File: src/rtl/mem_access_sequencer_if.sv
`default_nettype none
// ============================================================================
//  Module   : mem_access_sequencer_if
//  Purpose  : Avalon-MM-style memory bus between the access sequencer
//             (master) and the external memory (slave).
//  Revision : 1.0  initial release
// ============================================================================
interface mem_access_sequencer_if #(
    parameter int DATA_W = 32
);
    logic [31:0]       address;
    logic              read;
    logic              write;
    logic [DATA_W-1:0] writedata;
    logic [3:0]        byteenable;
    logic [DATA_W-1:0] readdata;
    logic              waitrequest;

    modport master (
        output address, read, write, writedata, byteenable,
        input  readdata, waitrequest
    );

    modport slave (
        input  address, read, write, writedata, byteenable,
        output readdata, waitrequest
    );
endinterface
`default_nettype wire

File: src/rtl/mem_access_sequencer.sv
`default_nettype none
// ============================================================================
//  Module   : mem_access_sequencer
//  Purpose  : Turns fetch / MemRead / MemWrite requests from the control unit
//             into bus transactions and returns the instruction word, load
//             data and instruction-completion pulses. Halts the CPU on a
//             fetch from PC 0 or on a bus timeout.
//  Revision : 1.0  initial release
// ============================================================================
module mem_access_sequencer #(
    parameter int DATA_W   = 32,
    parameter int MAX_WAIT = 255
) (
    input  wire logic              clk,
    input  wire logic              reset,
    input  wire logic              fetch,
    input  wire logic [31:0]       pc,
    input  wire logic              mem_read,
    input  wire logic              mem_write,
    input  wire logic [31:0]       data_addr,
    input  wire logic [DATA_W-1:0] store_data,
    input  wire logic [3:0]        store_be,
    output logic [DATA_W-1:0]      instr,
    output logic                   instr_valid,
    output logic [DATA_W-1:0]      load_data,
    output logic                   end_of_inst_reg,
    output logic                   end_of_inst_store,
    output logic                   active,
    output logic                   bus_err,
    mem_access_sequencer_if.master bus
);

    // Counter must hold values up to MAX_WAIT-1; keep at least one bit so
    // the MAX_WAIT==0 (unlimited) build still elaborates.
    localparam int CNT_W = (MAX_WAIT > 1) ? $clog2(MAX_WAIT + 1) : 1;
    localparam logic [CNT_W-1:0] WAIT_LAST = CNT_W'(MAX_WAIT - 1);
    localparam bit   WAIT_LIMITED = (MAX_WAIT != 0);

    typedef enum logic [2:0] {
        ST_IDLE   = 3'd0,
        ST_FETCH  = 3'd1,
        ST_EXEC   = 3'd2,
        ST_LOAD   = 3'd3,
        ST_STORE  = 3'd4,
        ST_HALTED = 3'd5
    } state_t;

    state_t             state_q, state_d;
    logic [31:0]        address_q, address_d;
    logic               read_q, read_d;
    logic               write_q, write_d;
    logic [DATA_W-1:0]  writedata_q, writedata_d;
    logic [3:0]         be_q, be_d;
    logic [DATA_W-1:0]  instr_q, instr_d;
    logic               instr_valid_q, instr_valid_d;
    logic [DATA_W-1:0]  load_data_q, load_data_d;
    logic               eoi_reg_q, eoi_reg_d;
    logic               eoi_store_q, eoi_store_d;
    logic               active_q, active_d;
    logic               bus_err_q, bus_err_d;
    logic [CNT_W-1:0]   wait_cnt_q, wait_cnt_d;

    // A stalled cycle that exhausts the wait budget aborts the transaction.
    logic w_timeout;
    assign w_timeout = WAIT_LIMITED && bus.waitrequest && (wait_cnt_q == WAIT_LAST);

    // State and all registered outputs; reset abandons any in-flight access.
    always_ff @(posedge clk) begin
        if (!reset) begin
            state_q       <= ST_IDLE;
            address_q     <= '0;
            read_q        <= 1'b0;
            write_q       <= 1'b0;
            writedata_q   <= '0;
            be_q          <= '0;
            instr_q       <= '0;
            instr_valid_q <= 1'b0;
            load_data_q   <= '0;
            eoi_reg_q     <= 1'b0;
            eoi_store_q   <= 1'b0;
            active_q      <= 1'b1;
            bus_err_q     <= 1'b0;
            wait_cnt_q    <= '0;
        end else begin
            state_q       <= state_d;
            address_q     <= address_d;
            read_q        <= read_d;
            write_q       <= write_d;
            writedata_q   <= writedata_d;
            be_q          <= be_d;
            instr_q       <= instr_d;
            instr_valid_q <= instr_valid_d;
            load_data_q   <= load_data_d;
            eoi_reg_q     <= eoi_reg_d;
            eoi_store_q   <= eoi_store_d;
            active_q      <= active_d;
            bus_err_q     <= bus_err_d;
            wait_cnt_q    <= wait_cnt_d;
        end
    end

    // Next-state and next-output decode; pulses default low every cycle.
    always_comb begin
        state_d       = state_q;
        address_d     = address_q;
        read_d        = read_q;
        write_d       = write_q;
        writedata_d   = writedata_q;
        be_d          = be_q;
        instr_d       = instr_q;
        instr_valid_d = 1'b0;
        load_data_d   = load_data_q;
        eoi_reg_d     = 1'b0;
        eoi_store_d   = 1'b0;
        active_d      = active_q;
        bus_err_d     = bus_err_q;
        wait_cnt_d    = wait_cnt_q;

        case (state_q)
            ST_IDLE: begin
                if (fetch) begin
                    if (pc == 32'd0) begin
                        state_d  = ST_HALTED;
                        active_d = 1'b0;
                    end else begin
                        state_d    = ST_FETCH;
                        address_d  = pc;
                        read_d     = 1'b1;
                        be_d       = 4'hF;
                        wait_cnt_d = '0;
                    end
                end
            end

            ST_FETCH, ST_LOAD, ST_STORE: begin
                if (w_timeout) begin
                    state_d   = ST_HALTED;
                    read_d    = 1'b0;
                    write_d   = 1'b0;
                    bus_err_d = 1'b1;
                    active_d  = 1'b0;
                end else if (bus.waitrequest) begin
                    wait_cnt_d = wait_cnt_q + 1'b1;
                end else begin
                    read_d  = 1'b0;
                    write_d = 1'b0;
                    if (state_q == ST_FETCH) begin
                        instr_d       = bus.readdata;
                        instr_valid_d = 1'b1;
                        state_d       = ST_EXEC;
                    end else if (state_q == ST_LOAD) begin
                        load_data_d = bus.readdata;
                        eoi_reg_d   = 1'b1;
                        state_d     = ST_IDLE;
                    end else begin
                        eoi_store_d = 1'b1;
                        state_d     = ST_IDLE;
                    end
                end
            end

            ST_EXEC: begin
                // Load takes priority if control asserts both strobes.
                if (mem_read) begin
                    state_d    = ST_LOAD;
                    address_d  = data_addr;
                    read_d     = 1'b1;
                    be_d       = 4'hF;
                    wait_cnt_d = '0;
                end else if (mem_write) begin
                    state_d     = ST_STORE;
                    address_d   = data_addr;
                    write_d     = 1'b1;
                    writedata_d = store_data;
                    be_d        = store_be;
                    wait_cnt_d  = '0;
                end else begin
                    eoi_reg_d = 1'b1;
                    state_d   = ST_IDLE;
                end
            end

            ST_HALTED: begin
                read_d   = 1'b0;
                write_d  = 1'b0;
                active_d = 1'b0;
            end

            default: begin
                state_d = ST_IDLE;
                read_d  = 1'b0;
                write_d = 1'b0;
            end
        endcase
    end

    assign bus.address        = address_q;
    assign bus.read           = read_q;
    assign bus.write          = write_q;
    assign bus.writedata      = writedata_q;
    assign bus.byteenable     = be_q;
    assign instr              = instr_q;
    assign instr_valid        = instr_valid_q;
    assign load_data          = load_data_q;
    assign end_of_inst_reg    = eoi_reg_q;
    assign end_of_inst_store  = eoi_store_q;
    assign active             = active_q;
    assign bus_err            = bus_err_q;

endmodule
`default_nettype wire

File: src/flat_wrapper.sv
// flat-port wrapper written by rule: the top's interface ports become plain ports
module mem_access_sequencer_flat 
#(
    parameter int DATA_W   = 32,
    parameter int MAX_WAIT = 255
)
  (clk, reset, fetch, pc, mem_read, mem_write, data_addr, store_data, store_be, instr, instr_valid, load_data, end_of_inst_reg, end_of_inst_store, active, bus_err, bus_address, bus_read, bus_write, bus_writedata, bus_byteenable, bus_readdata, bus_waitrequest);
  mem_access_sequencer_if #(.DATA_W(DATA_W)) bus_i ();
  input  wire logic clk;
  input  wire logic reset;
  input  wire logic fetch;
  input  wire logic [31:0] pc;
  input  wire logic mem_read;
  input  wire logic mem_write;
  input  wire logic [31:0] data_addr;
  input  wire logic [DATA_W-1:0] store_data;
  input  wire logic [3:0] store_be;
  output logic [DATA_W-1:0] instr;
  output logic instr_valid;
  output logic [DATA_W-1:0] load_data;
  output logic end_of_inst_reg;
  output logic end_of_inst_store;
  output logic active;
  output logic bus_err;
  output wire logic [$bits(bus_i.address)-1:0] bus_address;
  output wire logic [$bits(bus_i.read)-1:0] bus_read;
  output wire logic [$bits(bus_i.write)-1:0] bus_write;
  output wire logic [$bits(bus_i.writedata)-1:0] bus_writedata;
  output wire logic [$bits(bus_i.byteenable)-1:0] bus_byteenable;
  input wire logic [$bits(bus_i.readdata)-1:0] bus_readdata;
  input wire logic [$bits(bus_i.waitrequest)-1:0] bus_waitrequest;
  assign bus_address = bus_i.address;
  assign bus_read = bus_i.read;
  assign bus_write = bus_i.write;
  assign bus_writedata = bus_i.writedata;
  assign bus_byteenable = bus_i.byteenable;
  assign bus_i.readdata = bus_readdata;
  assign bus_i.waitrequest = bus_waitrequest;
  mem_access_sequencer #(.DATA_W(DATA_W), .MAX_WAIT(MAX_WAIT)) u_core (.clk(clk), .reset(reset), .fetch(fetch), .pc(pc), .mem_read(mem_read), .mem_write(mem_write), .data_addr(data_addr), .store_data(store_data), .store_be(store_be), .instr(instr), .instr_valid(instr_valid), .load_data(load_data), .end_of_inst_reg(end_of_inst_reg), .end_of_inst_store(end_of_inst_store), .active(active), .bus_err(bus_err), .bus(bus_i));
endmodule
File: config.mk
export PLATFORM = ihp-sg13g2
export DESIGN_NAME = mem_access_sequencer_flat
export DESIGN_NICKNAME = d
export VERILOG_FILES = /design/src/rtl/mem_access_sequencer_if.sv /design/src/rtl/mem_access_sequencer.sv /design/src/flat_wrapper.sv
export SDC_FILE = /design/constraint.sdc
export NUM_CORES = 1
export LEC_CHECK = 0
export CAP_MARGIN = 20
export CELL_PAD_IN_SITES_DETAIL_PLACEMENT = 2
export CELL_PAD_IN_SITES_GLOBAL_PLACEMENT = 2
export CORE_MARGIN = 22
export CORE_UTILIZATION = 40
export DETAILED_ROUTE_END_ITERATION = 12
export DONT_BUFFER_PORTS = 1
export GPL_ROUTABILITY_DRIVEN = 0
export GPL_TIMING_DRIVEN = 0
export HOLD_SLACK_MARGIN = 0.1
export PLACE_DENSITY = 0.81
export REMOVE_ABC_BUFFERS = 1
export SETUP_SLACK_MARGIN = 0.4
export SYNTH_ARGS = -nofsm -noshare
export SYNTH_HDL_FRONTEND = slang
export SYNTH_SLANG_ARGS = --single-unit
File: constraint.sdc
create_clock -name clk -period 3.5 [get_ports clk]
set_input_delay 0.175 -clock clk [delete_from_list [all_inputs] [get_ports clk]]
set_output_delay 0.175 -clock clk [all_outputs]
set_load 0.01 [all_outputs]
==> results of run 1 <==
-- synth_stat cells, drive strengths merged --
| cell | n | area [um^2] |
|---|---|---|
| and3 | 4 | 50.80 |
| a21oi | 53 | 480.8 |
| tiehi | 1 | 7.258 |
| nand2 | 48 | 352.0 |
| o21ai | 19 | 172.4 |
| buf | 49 | 645.9 |
| a21o | 4 | 50.80 |
| a221oi | 3 | 43.55 |
| dfrbpq | 150 | 7348 |
| nor2 | 15 | 116.1 |
| mux2 | 130 | 2359 |
| nand4 | 3 | 32.66 |
| nand2b | 38 | 344.7 |
| xnor2 | 1 | 14.52 |
| or3 | 2 | 25.40 |
| nor3 | 6 | 54.43 |
| and2 | 99 | 898.1 |
| or2 | 5 | 45.36 |
| nor2b | 1 | 9.072 |
| nand3 | 6 | 54.43 |
| nand3b | 3 | 38.10 |
| nor4 | 10 | 119.8 |
| inv | 12 | 65.32 |
-- repair_timing --
item	CTS	global route
hold endpoints to repair	147	0
resized for setup	0	1
endpoints found under the setup margin	0	1
hold buffers	138	0
-- worst register-to-register path, delay by kind of cell, from the launching register on --
| family | cells | stage delay, ps |
|---|---|---|
| buf+inv | 8 | 1760 |
| simple gates | 5 | 660 |
| mux | 1 | 190 |
| flops | 1 | 170 |
-- final cells by class --
class,count,area share
multi-input cells,450,0.2910
repair buffers,204,0.1512
clock inverters,10,0.003011
flip-flops and latches,150,0.4065
diodes,4,0.001204
clock buffers,49,0.08320
inverters,12,0.003613
tie cells,150,0.06022
-- cell usage in the layout, fill, tap and decap left out, types with 22 or more instances in the layout --
cell / instances
sg13g2_mux2_1: 130
sg13g2_buf_1: 65
sg13g2_a21oi_1: 53
sg13g2_dlygate4sd3_1: 138
sg13g2_and2_1: 99
sg13g2_inv_1: 22
sg13g2_tiehi: 150
sg13g2_nand2b_1: 38
sg13g2_dfrbpq_1: 150
sg13g2_buf_8: 33
sg13g2_nand2_1: 47
-- routing by layer --
metal	vias up	share of wire
Metal5	-	0
Metal4	0	0.026
Metal3	160	0.40
Metal2	3312	0.58
Metal1	2937	-
-- report_power, final --
part / internal [mW] / total, mW / switching (mW)
Sequential: 2.69 / 2.92 / 0.224
Clock: 1.36 / 2.04 / 0.674
Combinational: 0.646 / 1.31 / 0.660
Total: 4.70 / 6.26 / 1.56
-- worst max path at each step --
stage	to	slack [ps]	cells past startpoint
3_5_place_dp	u_core.bus.writedata[15]	940	13
6_report	u_core.bus.writedata[21]	600	14
5_1_grt	u_core.bus.writedata[21]	420	14
4_1_cts	u_core.bus.writedata[21]	590	14
2_1_floorplan	u_core.bus.address[0]	730	6
3_3_place_gp	u_core.bus.address[4]	-380	6
-- through the flow --
stage | power [mW] | hold WS, ps | area [um^2]
floorplan | 3.732 | 239.3 | 13760
global route | 6.483 | 128.3 | 18080
finish | 6.261 | 124.7 | 18080
CTS | 6.115 | 100.5 | 17910
detailed placement | 3.957 | 305.9 | 14100
global placement | 4.065 | 304.2 | 13760
-- logic make-up (layout without fill, tap and decap cells) --
logic type / count (synthesis) / in the layout
flops: 150 / 150
xor+xnor: 1 / 1
mux: 130 / 130
compound gates: 79 / 79
other cells: 1 / 154
buf+inv: 61 / 275
simple gates: 240 / 240
==> impl_results.html, run 1 <==
<table>
<tr><th>Metric</th><th>Value</th></tr>
<tr><th colspan="2">Logic synthesis</th></tr>
<tr><td>Post-synthesis sequential area ratio</td><td>0.5513</td></tr>
<tr><td>Total of warnings raised by yosys</td><td>1</td></tr>
<tr><td>Share of the synthesized netlist area taken by xor and xnor gates</td><td>0.001089</td></tr>
<tr><td>Synthesized-area fraction occupied by ao, oa, aoi and oai cells</td><td>0.05608</td></tr>
<tr><td>Post-synthesis register bit count</td><td>150</td></tr>
<tr><td>Combinational family with the most area after synthesis</td><td>multiplexers</td></tr>
<tr><td>Post-synthesis share of cell area spent on and, or, nand and nor gates</td><td>0.1606</td></tr>
<tr><td>Portion of netlist area occupied by mux cells</td><td>0.1770</td></tr>
<tr><td>Count of different cell masters after synthesis</td><td>30</td></tr>
<tr><td>Post-Syn Area per Cell</td><td>20.13 um^2</td></tr>
<tr><td>Mapped Cells</td><td>662</td></tr>
<tr><td>Post-Synthesis Cell Area</td><td>roughly 13000 um^2</td></tr>
<tr><th colspan="2">Clock tree</th></tr>
<tr><td>CTS tree</td><td>built</td></tr>
<tr><td>Cts bufs inserted</td><td>49</td></tr>
<tr><td>Reg clk slew, reported paths</td><td>30 ps</td></tr>
<tr><td>Clock sink count</td><td>150</td></tr>
<tr><td>Clock root buffer</td><td>sg13g2_buf_8</td></tr>
<tr><td>Clock latency at the later pin of the worst-skew pair</td><td>380 ps</td></tr>
<tr><td># Post-CTS Setup Buffers</td><td>0</td></tr>
<tr><td>CTS max path bufs</td><td>3</td></tr>
<tr><td>Number of levels the H-tree was split into</td><td>5</td></tr>
<tr><th colspan="2">Floorplanning</th></tr>
<tr><td>Floorplan die area</td><td>51320 um^2</td></tr>
<tr><td># IOs</td><td>277</td></tr>
<tr><td>Overall die width</td><td>~230 um</td></tr>
<tr><td>TAP cells</td><td>0</td></tr>
<tr><td>Die Span Y</td><td>226.5 um</td></tr>
<tr><td>Floorplan core area</td><td>33090 um^2</td></tr>
<tr><td>Standard-cell row count</td><td>48</td></tr>
<tr><td>Initial standard-cell utilization of the core</td><td>0.4027</td></tr>
<tr><th colspan="2">Final layout</th></tr>
<tr><td>Final std cells w/o fill</td><td>about 1k</td></tr>
<tr><td>Fill cell instance count of the final layout</td><td>1892</td></tr>
<tr><td>Final net count</td><td>1155</td></tr>
<tr><td>Share of cells above drive strength 1</td><td>0.05268</td></tr>
<tr><td>Sequential cell area</td><td>around 7300 um^2</td></tr>
<tr><td>Area taken by multi-input logic gates</td><td>about 5300 um^2</td></tr>
<tr><td>Layout overhead on the synthesized area</td><td>35.64%</td></tr>
<tr><td>Final standard cell utilization of the core</td><td>0.5463</td></tr>
<tr><th colspan="2">Min path</th></tr>
<tr><td>Worst hold-check path type</td><td>input port to flop</td></tr>
<tr><td>Hold Crit Start</td><td>mem_read</td></tr>
<tr><td>Number of cells traversed by the worst hold path</td><td>3</td></tr>
<tr><td>Hold worst-path end</td><td>u_core.state_q[0]</td></tr>
<tr><th colspan="2">Route</th></tr>
<tr><td>Number of iterations in the first detailed-routing pass</td><td>4</td></tr>
<tr><td>Ratio of routed vias to standard cells</td><td>slightly above 6</td></tr>
<tr><td>Metal2 routed wirelength after detailed routing</td><td>between 20 and 30 mm</td></tr>
<tr><td>Wirelength per Cell</td><td>45.69 um</td></tr>
<tr><td>Routed length on Metal4</td><td>around 1.2 mm</td></tr>
<tr><td>DRC violation total after the first TritonRoute iteration</td><td>around 380</td></tr>
<tr><td>Count of nets left with antenna violations after detail routing</td><td>0</td></tr>
<tr><td>Total wirelength of the detailed-routed design</td><td>47.02 mm</td></tr>
<tr><td>Wire length on Metal3</td><td>18.76 mm</td></tr>
<tr><td>DRC violation count after routing</td><td>0</td></tr>
<tr><td>Count of vias placed by the detailed router</td><td>6409</td></tr>
<tr><th colspan="2">Setup path</th></tr>
<tr><td>CP cell instances</td><td>buf_1 -&gt; buf_1 -&gt; nor2_2 -&gt; nand2_2 -&gt; buf_1 -&gt; or2_1 -&gt; or2_1 -&gt; buf_1 -&gt; buf_1 -&gt; buf_1 -&gt; buf_2 -&gt; mux2_1 -&gt; and2_1 -&gt; dlygate4sd3_1</td></tr>
<tr><td>Capturing element type of the critical path</td><td>flop</td></tr>
<tr><td>Data required time at the worst endpoint</td><td>3750 ps</td></tr>
<tr><td>Critical path buffer and inverter count</td><td>8</td></tr>
<tr><td>Reg-to-reg endpoint</td><td>u_core.bus.writedata[21]</td></tr>
<tr><td>WS Path Type</td><td>flop to flop</td></tr>
<tr><td>Critical-path cell with the highest stage delay</td><td>sg13g2_dlygate4sd3_1</td></tr>
<tr><td>Worst r2r path cells</td><td>14</td></tr>
<tr><td>Crit path from</td><td>u_core.state_q[2]</td></tr>
<tr><td>Worst reg-to-reg setup slack</td><td>between 600 and 700 ps</td></tr>
<tr><td>CP delay by family, top</td><td>buffers and inverters</td></tr>
<tr><td>CP peak stage delay</td><td>approximately 380 ps</td></tr>
<tr><td>Critical Path Fanout Max</td><td>8</td></tr>
<tr><td>Cell with the most instances on the worst path</td><td>sg13g2_buf_1</td></tr>
<tr><td>Startpoint class of the critical path</td><td>flop</td></tr>
<tr><td>Reg-to-Reg Start</td><td>u_core.state_q[2]</td></tr>
<tr><td>Data arrival time of the critical path</td><td>3150 ps</td></tr>
<tr><th colspan="2">Run</th></tr>
<tr><td>Max-capacitance violation count</td><td>0</td></tr>
<tr><th colspan="2">Global routing</th></tr>
<tr><td>Metal4 capacity usage during global routing</td><td>0.001463</td></tr>
<tr><td>Number of antenna violations at the first check in global routing</td><td>1</td></tr>
<tr><td>Wire length of the first global-routing pass</td><td>61.75 mm</td></tr>
<tr><td>Metal3 Track Usage GR</td><td>0.1564</td></tr>
<tr><td>Total congestion overflow</td><td>0</td></tr>
<tr><td>Number of global-route vias before repair</td><td>6583</td></tr>
<tr><td>Grt Metal2 use</td><td>0.3045</td></tr>
<tr><td>Busiest grt layer</td><td>Metal2</td></tr>
<tr><td>Largest net degree at the start of global routing</td><td>107</td></tr>
<tr><td>All-layer global routing usage</td><td>0.1112</td></tr>
<tr><th colspan="2">Timing</th></tr>
<tr><td>Fin Clk Skew</td><td>10.91 ps</td></tr>
<tr><td>Total count of max-transition violations in the final report</td><td>0</td></tr>
<tr><td>Final Hold Vio Count</td><td>0</td></tr>
<tr><td>Ratio of final minimum period to clock period</td><td>0.8285</td></tr>
<tr><td>Slew HR</td><td>0.8447</td></tr>
<tr><td>Transition time at the pin with the least slew margin</td><td>389.3 ps</td></tr>
<tr><td>Pins over their fanout limit</td><td>1</td></tr>
<tr><td>Final count of negative-setup-slack endpoints</td><td>0</td></tr>
<tr><td>RSZ-0062 raised after global routing</td><td>false</td></tr>
<tr><td>Setup slack of the critical path after layout</td><td>about 600 ps</td></tr>
<tr><td>Highest attainable clock frequency</td><td>0.3449 GHz</td></tr>
<tr><td>Setup tns final</td><td>0 ps</td></tr>
<tr><td>Period minus WS final</td><td>2900 ps</td></tr>
<tr><th colspan="2">Pwr</th></tr>
<tr><td>Power per cell area</td><td>346.3 nW/um^2</td></tr>
<tr><td>Peak supply drop</td><td>5.558 mV</td></tr>
<tr><td>Leakage power of the design</td><td>~1100 nW</td></tr>
<tr><th colspan="2">Place</th></tr>
<tr><td>Port-buffer cells</td><td>0</td></tr>
<tr><td>Cell Count Post-Placement</td><td>slightly above 800</td></tr>
<tr><td>Post-DP HPWL</td><td>26.27 mm</td></tr>
<tr><td>Worst slack at placement</td><td>941.7 ps</td></tr>
<tr><th colspan="2">Outcome</th></tr>
<tr><td>Run status</td><td>finished, violations left</td></tr>
<tr><td>Violated checks</td><td>max-fanout violations</td></tr>
</table>
Note: power is estimated with default switching activity, not from simulation.
==> inputs of run 2 (changes only) <==
--- a/config.mk
+++ b/config.mk
@@ -9,13 +9,13 @@
 export CELL_PAD_IN_SITES_DETAIL_PLACEMENT = 2
 export CELL_PAD_IN_SITES_GLOBAL_PLACEMENT = 2
 export CORE_MARGIN = 22
-export CORE_UTILIZATION = 40
+export CORE_UTILIZATION = 37
 export DETAILED_ROUTE_END_ITERATION = 12
 export DONT_BUFFER_PORTS = 1
 export GPL_ROUTABILITY_DRIVEN = 0
 export GPL_TIMING_DRIVEN = 0
 export HOLD_SLACK_MARGIN = 0.1
-export PLACE_DENSITY = 0.81
+export PLACE_DENSITY = 0.79
 export REMOVE_ABC_BUFFERS = 1
 export SETUP_SLACK_MARGIN = 0.4
 export SYNTH_ARGS = -nofsm -noshare
==> constraint.sdc (replaced) <==
create_clock -name clk -period 2.6 [get_ports clk]
set_input_delay 0.13 -clock clk [delete_from_list [all_inputs] [get_ports clk]]
set_output_delay 0.13 -clock clk [all_outputs]
set_load 0.01 [all_outputs]
==> run 2 against run 1 <==
Effect of this change:
- the run still ends with max-fanout violations unresolved
- critical path depth is 2 lower
- cell count is 0.19% lower
- worst hold slack gained 11 ps
- final area about the same
- routed wire length decreased by 8.1%
- fmax up 39%
- global-route usage down 1.2 points
- worst setup slack lost 86 ps
- combinational power up 32%
- count of clock-buffer cells in the layout did not move
- critical path type unchanged
- largest cell class unchanged
- highest routed layer is now Metal5
==> impl_results.html, run 2 (synthesis gave the netlist of run 1 again) <==
<table>
<tr><th>Metric</th><th>Value</th></tr>
<tr><th colspan="2">Pwr</th></tr>
<tr><td>Share of total power consumed by net switching</td><td>0.2429 (-0.005855)</td></tr>
<tr><td>Peak supply drop</td><td>21.04 mV (+280%)</td></tr>
<tr><td>Total power</td><td>8.366 mW (+34%)</td></tr>
<tr><td>Leakage power of the design</td><td>1240 nW (+16%)</td></tr>
<tr><td>Clk pwr share</td><td>0.324 (-0.002)</td></tr>
<tr><td>Internal power consumption</td><td>6.332 mW (+35%)</td></tr>
<tr><td>Psw</td><td>2.032 mW (+30%)</td></tr>
<tr><td>Portion of total power attributed to sequential cells</td><td>0.469 (+0.003)</td></tr>
<tr><td>Combinational share of power</td><td>0.207 (-0.002)</td></tr>
<tr><td>Power per cell area</td><td>462.5 nW/um^2 (+34%)</td></tr>
<tr><th colspan="2">Setup path</th></tr>
<tr><td>WS Path Type</td><td>flop to flop</td></tr>
<tr><td>Startpoint class of the critical path</td><td>flop</td></tr>
<tr><td>Worst r2r path cells</td><td>12 (-2)</td></tr>
<tr><td>Worst reg-to-reg setup slack</td><td>510 ps (-90 ps)</td></tr>
<tr><td>Reg-to-reg endpoint</td><td>u_core.bus.writedata[1]</td></tr>
<tr><td>Critical Path Fanout Max</td><td>8 (unchanged)</td></tr>
<tr><td>Reg-to-Reg Start</td><td>u_core.state_q[2]</td></tr>
<tr><td>Capturing element type of the critical path</td><td>flop</td></tr>
<tr><td>Data required time at the worst endpoint</td><td>2850 ps (-900 ps)</td></tr>
<tr><td>Data arrival time of the critical path</td><td>2340 ps (-810 ps)</td></tr>
<tr><th colspan="2">Final layout</th></tr>
<tr><td>Share of cells above drive strength 1</td><td>0.05842 (+0.005740)</td></tr>
<tr><td>Number of antenna diodes</td><td>0 (-4)</td></tr>
<tr><td>Final net count</td><td>1157 (+0.17%)</td></tr>
<tr><td>Final standard cell utilization of the core</td><td>0.5048 (-0.04151)</td></tr>
<tr><td>Commonest non-fill, non-tap cells in the layout</td><td>150 x sg13g2_dfrbpq_1, 150 x sg13g2_tiehi, 138 x sg13g2_dlygate4sd3_1, 130 x sg13g2_mux2_1, 99 x sg13g2_and2_1</td></tr>
<tr><td>Final std cells w/o fill</td><td>1027 (-0.19%)</td></tr>
<tr><td>Final instance area</td><td>18090 um^2 (about the same)</td></tr>
<tr><td>Layout overhead on the synthesized area</td><td>35.71% (about the same)</td></tr>
<tr><th colspan="2">Clock tree</th></tr>
<tr><td>Clock latency at the later pin of the worst-skew pair</td><td>370 ps (about the same)</td></tr>
<tr><td>Number of levels the H-tree was split into</td><td>5 (unchanged)</td></tr>
<tr><td>CTS max path bufs</td><td>3 (unchanged)</td></tr>
<tr><td>Clock sink count</td><td>150 (unchanged)</td></tr>
<tr><td>Cts bufs inserted</td><td>49 (unchanged)</td></tr>
<tr><td>Reg clk slew, reported paths</td><td>30 ps (about the same)</td></tr>
<tr><td>CTS tree</td><td>built</td></tr>
<tr><td>Clock root buffer</td><td>sg13g2_buf_8</td></tr>
<tr><th colspan="2">Timing</th></tr>
<tr><td>Highest attainable clock frequency</td><td>0.4794 GHz (+39%)</td></tr>
<tr><td>Final hold slack</td><td>136.0 ps (+11.26 ps)</td></tr>
<tr><td>Ratio of final minimum period to clock period</td><td>0.8023 (-0.02613)</td></tr>
<tr><td>Slew HR</td><td>0.8303 (-0.01443)</td></tr>
<tr><td>Transition time at the pin with the least slew margin</td><td>425.5 ps (+36.18 ps)</td></tr>
<tr><td>Setup tns final</td><td>0 ps (unchanged)</td></tr>
<tr><td>Period minus WS final</td><td>2086 ps (-813.5 ps)</td></tr>
<tr><td>Pins over their fanout limit</td><td>1 (unchanged)</td></tr>
<tr><td>Final count of negative-setup-slack endpoints</td><td>0 (unchanged)</td></tr>
<tr><td>Setup slack of the critical path after layout</td><td>514.0 ps (-86.46 ps)</td></tr>
<tr><td>Total count of max-transition violations in the final report</td><td>0 (unchanged)</td></tr>
<tr><td>Fin Clk Skew</td><td>9.414 ps (-1.496 ps)</td></tr>
<tr><td>RSZ-0062 raised after global routing</td><td>false</td></tr>
<tr><td>Final Hold Vio Count</td><td>0 (unchanged)</td></tr>
<tr><th colspan="2">Route</th></tr>
<tr><td>DRC violation count after routing</td><td>0 (unchanged)</td></tr>
<tr><td>Total wirelength of the detailed-routed design</td><td>43.20 mm (-8.1%)</td></tr>
<tr><td>DRC violation total after the first TritonRoute iteration</td><td>358 (-5.3%)</td></tr>
<tr><td>Count of vias placed by the detailed router</td><td>6168 (-3.8%)</td></tr>
<tr><td>Wirelength per Cell</td><td>42.07 um (-7.9%)</td></tr>
<tr><td>Ratio of routed vias to standard cells</td><td>6.006 (-3.6%)</td></tr>
<tr><td>Number of iterations in the first detailed-routing pass</td><td>4 (unchanged)</td></tr>
<tr><td>Count of nets left with antenna violations after detail routing</td><td>0 (unchanged)</td></tr>
<tr><th colspan="2">Floorplanning</th></tr>
<tr><td>Die Span Y</td><td>233.8 um (+3.2%)</td></tr>
<tr><td>TAP cells</td><td>0 (unchanged)</td></tr>
<tr><td>Standard-cell row count</td><td>50 (+4.2%)</td></tr>
<tr><td>Floorplan core area</td><td>35830 um^2 (+8.3%)</td></tr>
<tr><td>Overall die width</td><td>233.8 um (+3.2%)</td></tr>
<tr><td>Initial standard-cell utilization of the core</td><td>0.3719 (-0.03079)</td></tr>
<tr><td># IOs</td><td>277 (unchanged)</td></tr>
<tr><td>Floorplan die area</td><td>54660 um^2 (+6.5%)</td></tr>
<tr><th colspan="2">Min path</th></tr>
<tr><td>Worst hold-check path type</td><td>input port to flop</td></tr>
<tr><td>Hold Crit Start</td><td>reset</td></tr>
<tr><td>Number of cells traversed by the worst hold path</td><td>4 (+1)</td></tr>
<tr><td>Hold worst-path end</td><td>u_core.bus.byteenable[2]</td></tr>
<tr><th colspan="2">Place</th></tr>
<tr><td>Worst slack at placement</td><td>250.0 ps (-691.7 ps)</td></tr>
<tr><td>Post-DP HPWL</td><td>26.83 mm (+2.1%)</td></tr>
<tr><td>Port-buffer cells</td><td>0 (unchanged)</td></tr>
<tr><td>Cell Count Post-Placement</td><td>811 (+0.37%)</td></tr>
<tr><td>Post-placement cell area</td><td>14120 um^2 (+0.15%)</td></tr>
<tr><th colspan="2">Outcome</th></tr>
<tr><td>Violated checks</td><td>max-fanout violations</td></tr>
<tr><td>Run status</td><td>finished, violations left</td></tr>
<tr><th colspan="2">Global routing</th></tr>
<tr><td>Number of antenna violations at the first check in global routing</td><td>1 (unchanged)</td></tr>
<tr><td>Largest net degree at the start of global routing</td><td>107 (unchanged)</td></tr>
<tr><td>Wire length of the first global-routing pass</td><td>59.67 mm (-3.4%)</td></tr>
<tr><td>Number of global-route vias before repair</td><td>6677 (+1.4%)</td></tr>
<tr><td>Total congestion overflow</td><td>0 (unchanged)</td></tr>
<tr><td>All-layer global routing usage</td><td>0.09960 (-0.01164)</td></tr>
<tr><th colspan="2">Run</th></tr>
<tr><td>Max-capacitance violation count</td><td>0 (unchanged)</td></tr>
</table>
-- run 2: cell types whose count changed in the layout (fill, tap and decap cells not counted), sizes merged --
cell,change
buf,+2
antennanp,-4
-- run 2: layout make-up --
type                       count  area, um^2
inverter                      12       65.32
tie                          150        1089
fill                        2096       17750
clock inverter                10       54.43
clock buffer                  49        1504
timing repair buffer         206        2763
multi-input combinational    450        5264
sequential                   150        7348
-- run 2: worst max-delay path: stages (launching register included) --
cell	delay [ps]
sg13g2_dfrbpq_1	160
sg13g2_buf_1	130
sg13g2_buf_2	160
sg13g2_nor2_2	170
sg13g2_nand2_2	80
sg13g2_buf_2	150
sg13g2_or2_2	220
sg13g2_or2_1	130
sg13g2_buf_1	150
sg13g2_buf_2	160
sg13g2_buf_2	160
sg13g2_mux2_1	190
sg13g2_and2_1	100
-- run 2: how the worst max path moves through the flow --
stage / from / to / slack [ps] / cells past startpoint
2_1_floorplan: u_core.state_q[1] / u_core.bus.address[0] / -170 / 6
5_1_grt: u_core.state_q[2] / u_core.bus.writedata[1] / 410 / 12
3_3_place_gp: u_core.state_q[2] / u_core.bus.address[5] / -1150 / 6
6_report: u_core.state_q[2] / u_core.bus.writedata[1] / 510 / 12
3_5_place_dp: u_core.state_q[2] / u_core.bus.writedata[5] / 250 / 12
4_1_cts: u_core.state_q[2] / u_core.bus.writedata[5] / 440 / 12
-- run 2: what timing repair did --
| item | CTS | global route |
|---|---|---|
| setup buffers | 0 | 2 |
| resized for setup | 4 | 2 |
| hold endpoints to repair | 147 | 0 |
| setup endpoints to repair | 20 | 33 |
| pin swaps | 0 | 3 |
| hold buffers | 138 | 0 |
-- run 2: power by group through the flow --
| stage | Clock (mW) | Sequential, mW | Combinational (mW) |
|---|---|---|---|
| after global placement | 0 | 3.89 | 1.33 |
| after detailed placement | 0 | 3.94 | 1.38 |
| after global routing | 2.86 | 3.95 | 1.87 |
| final | 2.71 | 3.92 | 1.73 |
| after floorplan | 0 | 3.83 | 1.19 |
| after CTS | 2.69 | 3.92 | 1.63 |
-- run 2: routing by layer --
metal,global-route usage,routed length (um),vias up
Metal1,-,-,2945
Metal2,0.2654,24530,3096
Metal3,0.1445,17640,123
Metal4,0.002493,1012,4
Metal5,0,21,-
==> inputs of run 3 (changes only) <==
==> constraint.sdc (replaced) <==
create_clock -name clk -period 1.8 [get_ports clk]
set_input_delay 0.09 -clock clk [delete_from_list [all_inputs] [get_ports clk]]
set_output_delay 0.09 -clock clk [all_outputs]
set_load 0.01 [all_outputs]
==> run 3 against run 2 <==
Effect of this change:
- the flow still finishes with violations (max-fanout violations)
- fmax grew 32%
- worst hold slack lost 19 ps
- final area grew 7.3%
- critical endpoint is now u_core.bus.address[27]
- largest power group unchanged
==> impl_results.html, run 3 (synthesis gave the netlist of run 1 again) <==
<table>
<tr><th>Metric</th><th>Value</th></tr>
<tr><th colspan="2">Place</th></tr>
<tr><td>Post-DP HPWL</td><td>26.83 mm (unchanged)</td></tr>
<tr><td>Port-buffer cells</td><td>0 (unchanged)</td></tr>
<tr><th colspan="2">Outcome</th></tr>
<tr><td>Violated checks</td><td>max-fanout violations</td></tr>
<tr><td>Run status</td><td>finished, violations left</td></tr>
<tr><th colspan="2">Timing</th></tr>
<tr><td>Highest attainable clock frequency</td><td>0.6323 GHz (+32%)</td></tr>
<tr><td>Transition time at the pin with the least slew margin</td><td>331.4 ps (-94.05 ps)</td></tr>
<tr><td>Fin Clk Skew</td><td>17.66 ps (+8.250 ps)</td></tr>
<tr><td>RSZ-0062 raised after global routing</td><td>true</td></tr>
<tr><td>Ratio of final minimum period to clock period</td><td>0.8786 (+0.07628)</td></tr>
<tr><td>Slew HR</td><td>0.8678 (+0.03751)</td></tr>
<tr><td>Final count of negative-setup-slack endpoints</td><td>0 (unchanged)</td></tr>
<tr><td>Total count of max-transition violations in the final report</td><td>0 (unchanged)</td></tr>
<tr><td>Pins over their fanout limit</td><td>3 (+2)</td></tr>
<tr><td>Period minus WS final</td><td>1581 ps (-504.6 ps)</td></tr>
<tr><td>Final Hold Vio Count</td><td>0 (unchanged)</td></tr>
<tr><th colspan="2">Final layout</th></tr>
<tr><td>Final net count</td><td>1184 (+2.3%)</td></tr>
<tr><td>Commonest non-fill, non-tap cells in the layout</td><td>150 x sg13g2_tiehi, 148 x sg13g2_dfrbpq_1, 138 x sg13g2_dlygate4sd3_1, 130 x sg13g2_mux2_1, 98 x sg13g2_and2_1</td></tr>
<tr><td>Final standard cell utilization of the core</td><td>0.5416 (+0.03681)</td></tr>
<tr><td>Share of cells above drive strength 1</td><td>0.1499 (+0.09148)</td></tr>
<tr><td>Layout overhead on the synthesized area</td><td>45.60%</td></tr>
<tr><td>Number of antenna diodes</td><td>0 (unchanged)</td></tr>
<tr><td>Leading cell type in the layout, fill and taps excluded</td><td>sg13g2_tiehi</td></tr>
<tr><th colspan="2">Route</th></tr>
<tr><td>Wirelength per Cell</td><td>42.86 um (+1.9%)</td></tr>
<tr><td>Count of nets left with antenna violations after detail routing</td><td>0 (unchanged)</td></tr>
<tr><td>Metal2 routed wirelength after detailed routing</td><td>26.12 mm (+6.5%)</td></tr>
<tr><td>DRC violation total after the first TritonRoute iteration</td><td>335 (-6.4%)</td></tr>
<tr><td>Count of vias placed by the detailed router</td><td>6318 (+2.4%)</td></tr>
<tr><td>Ratio of routed vias to standard cells</td><td>5.994 (-0.19%)</td></tr>
<tr><td>Wire length on Metal3</td><td>17.58 mm (-0.36%)</td></tr>
<tr><td>Routed length on Metal4</td><td>1.463 mm (+45%)</td></tr>
<tr><td>DRC violation count after routing</td><td>0 (unchanged)</td></tr>
<tr><td>Total wirelength of the detailed-routed design</td><td>45.17 mm (+4.6%)</td></tr>
<tr><td>Number of iterations in the first detailed-routing pass</td><td>4 (unchanged)</td></tr>
<tr><th colspan="2">Setup path</th></tr>
<tr><td>Endpoint of the most critical setup path</td><td>u_core.bus.address[27]</td></tr>
<tr><td>Capturing element type of the critical path</td><td>flop</td></tr>
<tr><td>Worst reg-to-reg setup slack</td><td>220 ps (-300 ps)</td></tr>
<tr><td>Crit path from</td><td>u_core.state_q[2]</td></tr>
<tr><td>Worst r2r path cells</td><td>13 (+1)</td></tr>
<tr><td>WS Path Type</td><td>flop to flop</td></tr>
<tr><td>Data required time at the worst endpoint</td><td>2030 ps (-820 ps)</td></tr>
<tr><td>Reg-to-reg endpoint</td><td>u_core.bus.address[27]</td></tr>
<tr><td>Data arrival time of the critical path</td><td>1810 ps (-530 ps)</td></tr>
<tr><td>Reg-to-Reg Start</td><td>u_core.state_q[2]</td></tr>
<tr><td>Startpoint class of the critical path</td><td>flop</td></tr>
<tr><td>Critical Path Fanout Max</td><td>6 (-2)</td></tr>
<tr><th colspan="2">Clock tree</th></tr>
<tr><td>CTS tree</td><td>built</td></tr>
<tr><td>Clock root buffer</td><td>sg13g2_buf_8</td></tr>
<tr><td>CTS max path bufs</td><td>3 (unchanged)</td></tr>
<tr><td>Reg clk slew, reported paths</td><td>30 ps (about the same)</td></tr>
<tr><td>Cts bufs inserted</td><td>49 (unchanged)</td></tr>
<tr><td>Clock latency at the later pin of the worst-skew pair</td><td>380 ps (about the same)</td></tr>
<tr><td>Number of levels the H-tree was split into</td><td>5 (unchanged)</td></tr>
<tr><td>Clock sink count</td><td>150 (unchanged)</td></tr>
<tr><th colspan="2">Run</th></tr>
<tr><td>Max-capacitance violation count</td><td>0 (unchanged)</td></tr>
<tr><th colspan="2">Floorplanning</th></tr>
<tr><td># IOs</td><td>277 (unchanged)</td></tr>
<tr><td>Floorplan core area</td><td>35830 um^2 (unchanged)</td></tr>
<tr><td>Die Span Y</td><td>233.8 um (unchanged)</td></tr>
<tr><td>Standard-cell row count</td><td>50 (unchanged)</td></tr>
<tr><td>Initial standard-cell utilization of the core</td><td>0.3719 (unchanged)</td></tr>
<tr><td>Overall die width</td><td>233.8 um (unchanged)</td></tr>
<tr><td>Floorplan die area</td><td>54660 um^2 (unchanged)</td></tr>
<tr><td>TAP cells</td><td>0 (unchanged)</td></tr>
<tr><th colspan="2">Pwr</th></tr>
<tr><td>Internal power consumption</td><td>10.15 mW (+60%)</td></tr>
<tr><td>Total power</td><td>13.39 mW (+60%)</td></tr>
<tr><td>Share of total power consumed by net switching</td><td>0.2420 (-0.0009894)</td></tr>
<tr><td>Portion of total power attributed to sequential cells</td><td>0.424 (-0.045)</td></tr>
<tr><td>Psw</td><td>3.241 mW (+59%)</td></tr>
<tr><td>Leakage power of the design</td><td>1191 nW (-4.0%)</td></tr>
<tr><td>Power per cell area</td><td>690.1 nW/um^2 (+49%)</td></tr>
<tr><td>Clk pwr share</td><td>0.292 (-0.032)</td></tr>
<tr><td>Peak supply drop</td><td>26.10 mV (+24%)</td></tr>
<tr><td>Combinational share of power</td><td>0.284 (+0.077)</td></tr>
<tr><th colspan="2">Global routing</th></tr>
<tr><td>Total congestion overflow</td><td>0 (unchanged)</td></tr>
<tr><td>Wire length of the first global-routing pass</td><td>57.72 mm (-3.3%)</td></tr>
<tr><td>Largest net degree at the start of global routing</td><td>108 (+0.93%)</td></tr>
<tr><td>All-layer global routing usage</td><td>0.09612 (-0.003476)</td></tr>
<tr><td>Number of global-route vias before repair</td><td>6557 (-1.8%)</td></tr>
<tr><td>Number of antenna violations at the first check in global routing</td><td>0 (-1)</td></tr>
<tr><th colspan="2">Min path</th></tr>
<tr><td>Number of cells traversed by the worst hold path</td><td>4 (unchanged)</td></tr>
<tr><td>Worst hold-check path type</td><td>input port to flop</td></tr>
</table>
==> run 3: changes by cell type in the layout (fill, tap and decap cells not counted), sizes merged <==
cell / delta
buf: +27
==> run 3: power by group through the flow <==
stage,Combinational [mW],Sequential [mW],Clock (mW)
after floorplan,1.55,5.44,0
after CTS,2.82,5.66,3.88
after global routing,4.02,5.73,4.12
after detailed placement,2.00,5.69,0
after global placement,1.68,5.46,0
final,3.80,5.67,3.92
==> run 3: worst min-delay path by stage <==
| stage | from | endpoint | slack, ps |
|---|---|---|---|
| 2_1_floorplan | reset | u_core.active | 150 |
| 6_report | reset | u_core.bus.address[3] | 120 |
| 5_1_grt | reset | u_core.bus.address[3] | 150 |
| 4_1_cts | reset | u_core.bus.writedata[29] | -190 |
| 3_5_place_dp | reset | u_core.bus.writedata[29] | 210 |
| 3_3_place_gp | reset | u_core.bus.writedata[23] | 220 |
==> run 3: cell type report <==
class	count	area, um^2
clock buffers	49	1504
clock inverters	10	54.43
fillers	2018	16430
inverters	12	67.13
multi-input cells	450	5472
flip-flops and latches	150	7352
tie cells	150	1089
repair buffers	233	3868
==> run 3: layer usage <==
| metal | up-vias | share of wire | global-route usage |
|---|---|---|---|
| Metal1 | 2998 | - | - |
| Metal2 | 3173 | 0.58 | 0.2509 |
| Metal3 | 139 | 0.39 | 0.1398 |
| Metal4 | 8 | 0.032 | 0.007239 |
| Metal5 | - | 0.00015 | 0 |
==> run 3: critical path: stages, from the launching register on <==
cell and delay [ps]:
sg13g2_dfrbpq_2 180, sg13g2_buf_8 80, sg13g2_buf_16 70, sg13g2_nor2_2 70, sg13g2_buf_2 90, sg13g2_nand3_1 130, sg13g2_nor4_2 190, sg13g2_buf_2 120
sg13g2_nor3_2 60, sg13g2_buf_8 110, sg13g2_buf_16 90, sg13g2_buf_16 70, sg13g2_nand2b_1 110, sg13g2_a21oi_2 80
==> run 3: through the flow <==
step | hold WS [ps] | setup TNS (ps) | cells | worst slack [ps] | instance area, um^2
floorplan | 154.3 | -48950 | 762 | -973.4 | 13760
global placement | 219.7 | -139670 | 762 | -1951 | 13760
detailed placement | 215.0 | -16290 | 811 | -550.0 | 14120
CTS | -188.9 | 0 | 991 | 335.9 | 17910
global route | 146.4 | 0 | 1054 | 114.1 | 19410
finish | 117.1 | 0 | 1054 | 218.5 | 19410
==> run 3: what timing repair did <==
| item | in CTS | in global routing |
|---|---|---|
| cloned | 0 | 0 |
| pin swaps | 16 | 26 |
| hold endpoints to repair | 149 | 104 |
| hold buffers | 91 | 50 |
| setup buffers | 30 | 13 |
| resized for setup | 86 | 77 |
| setup endpoints to repair | 127 | 114 |
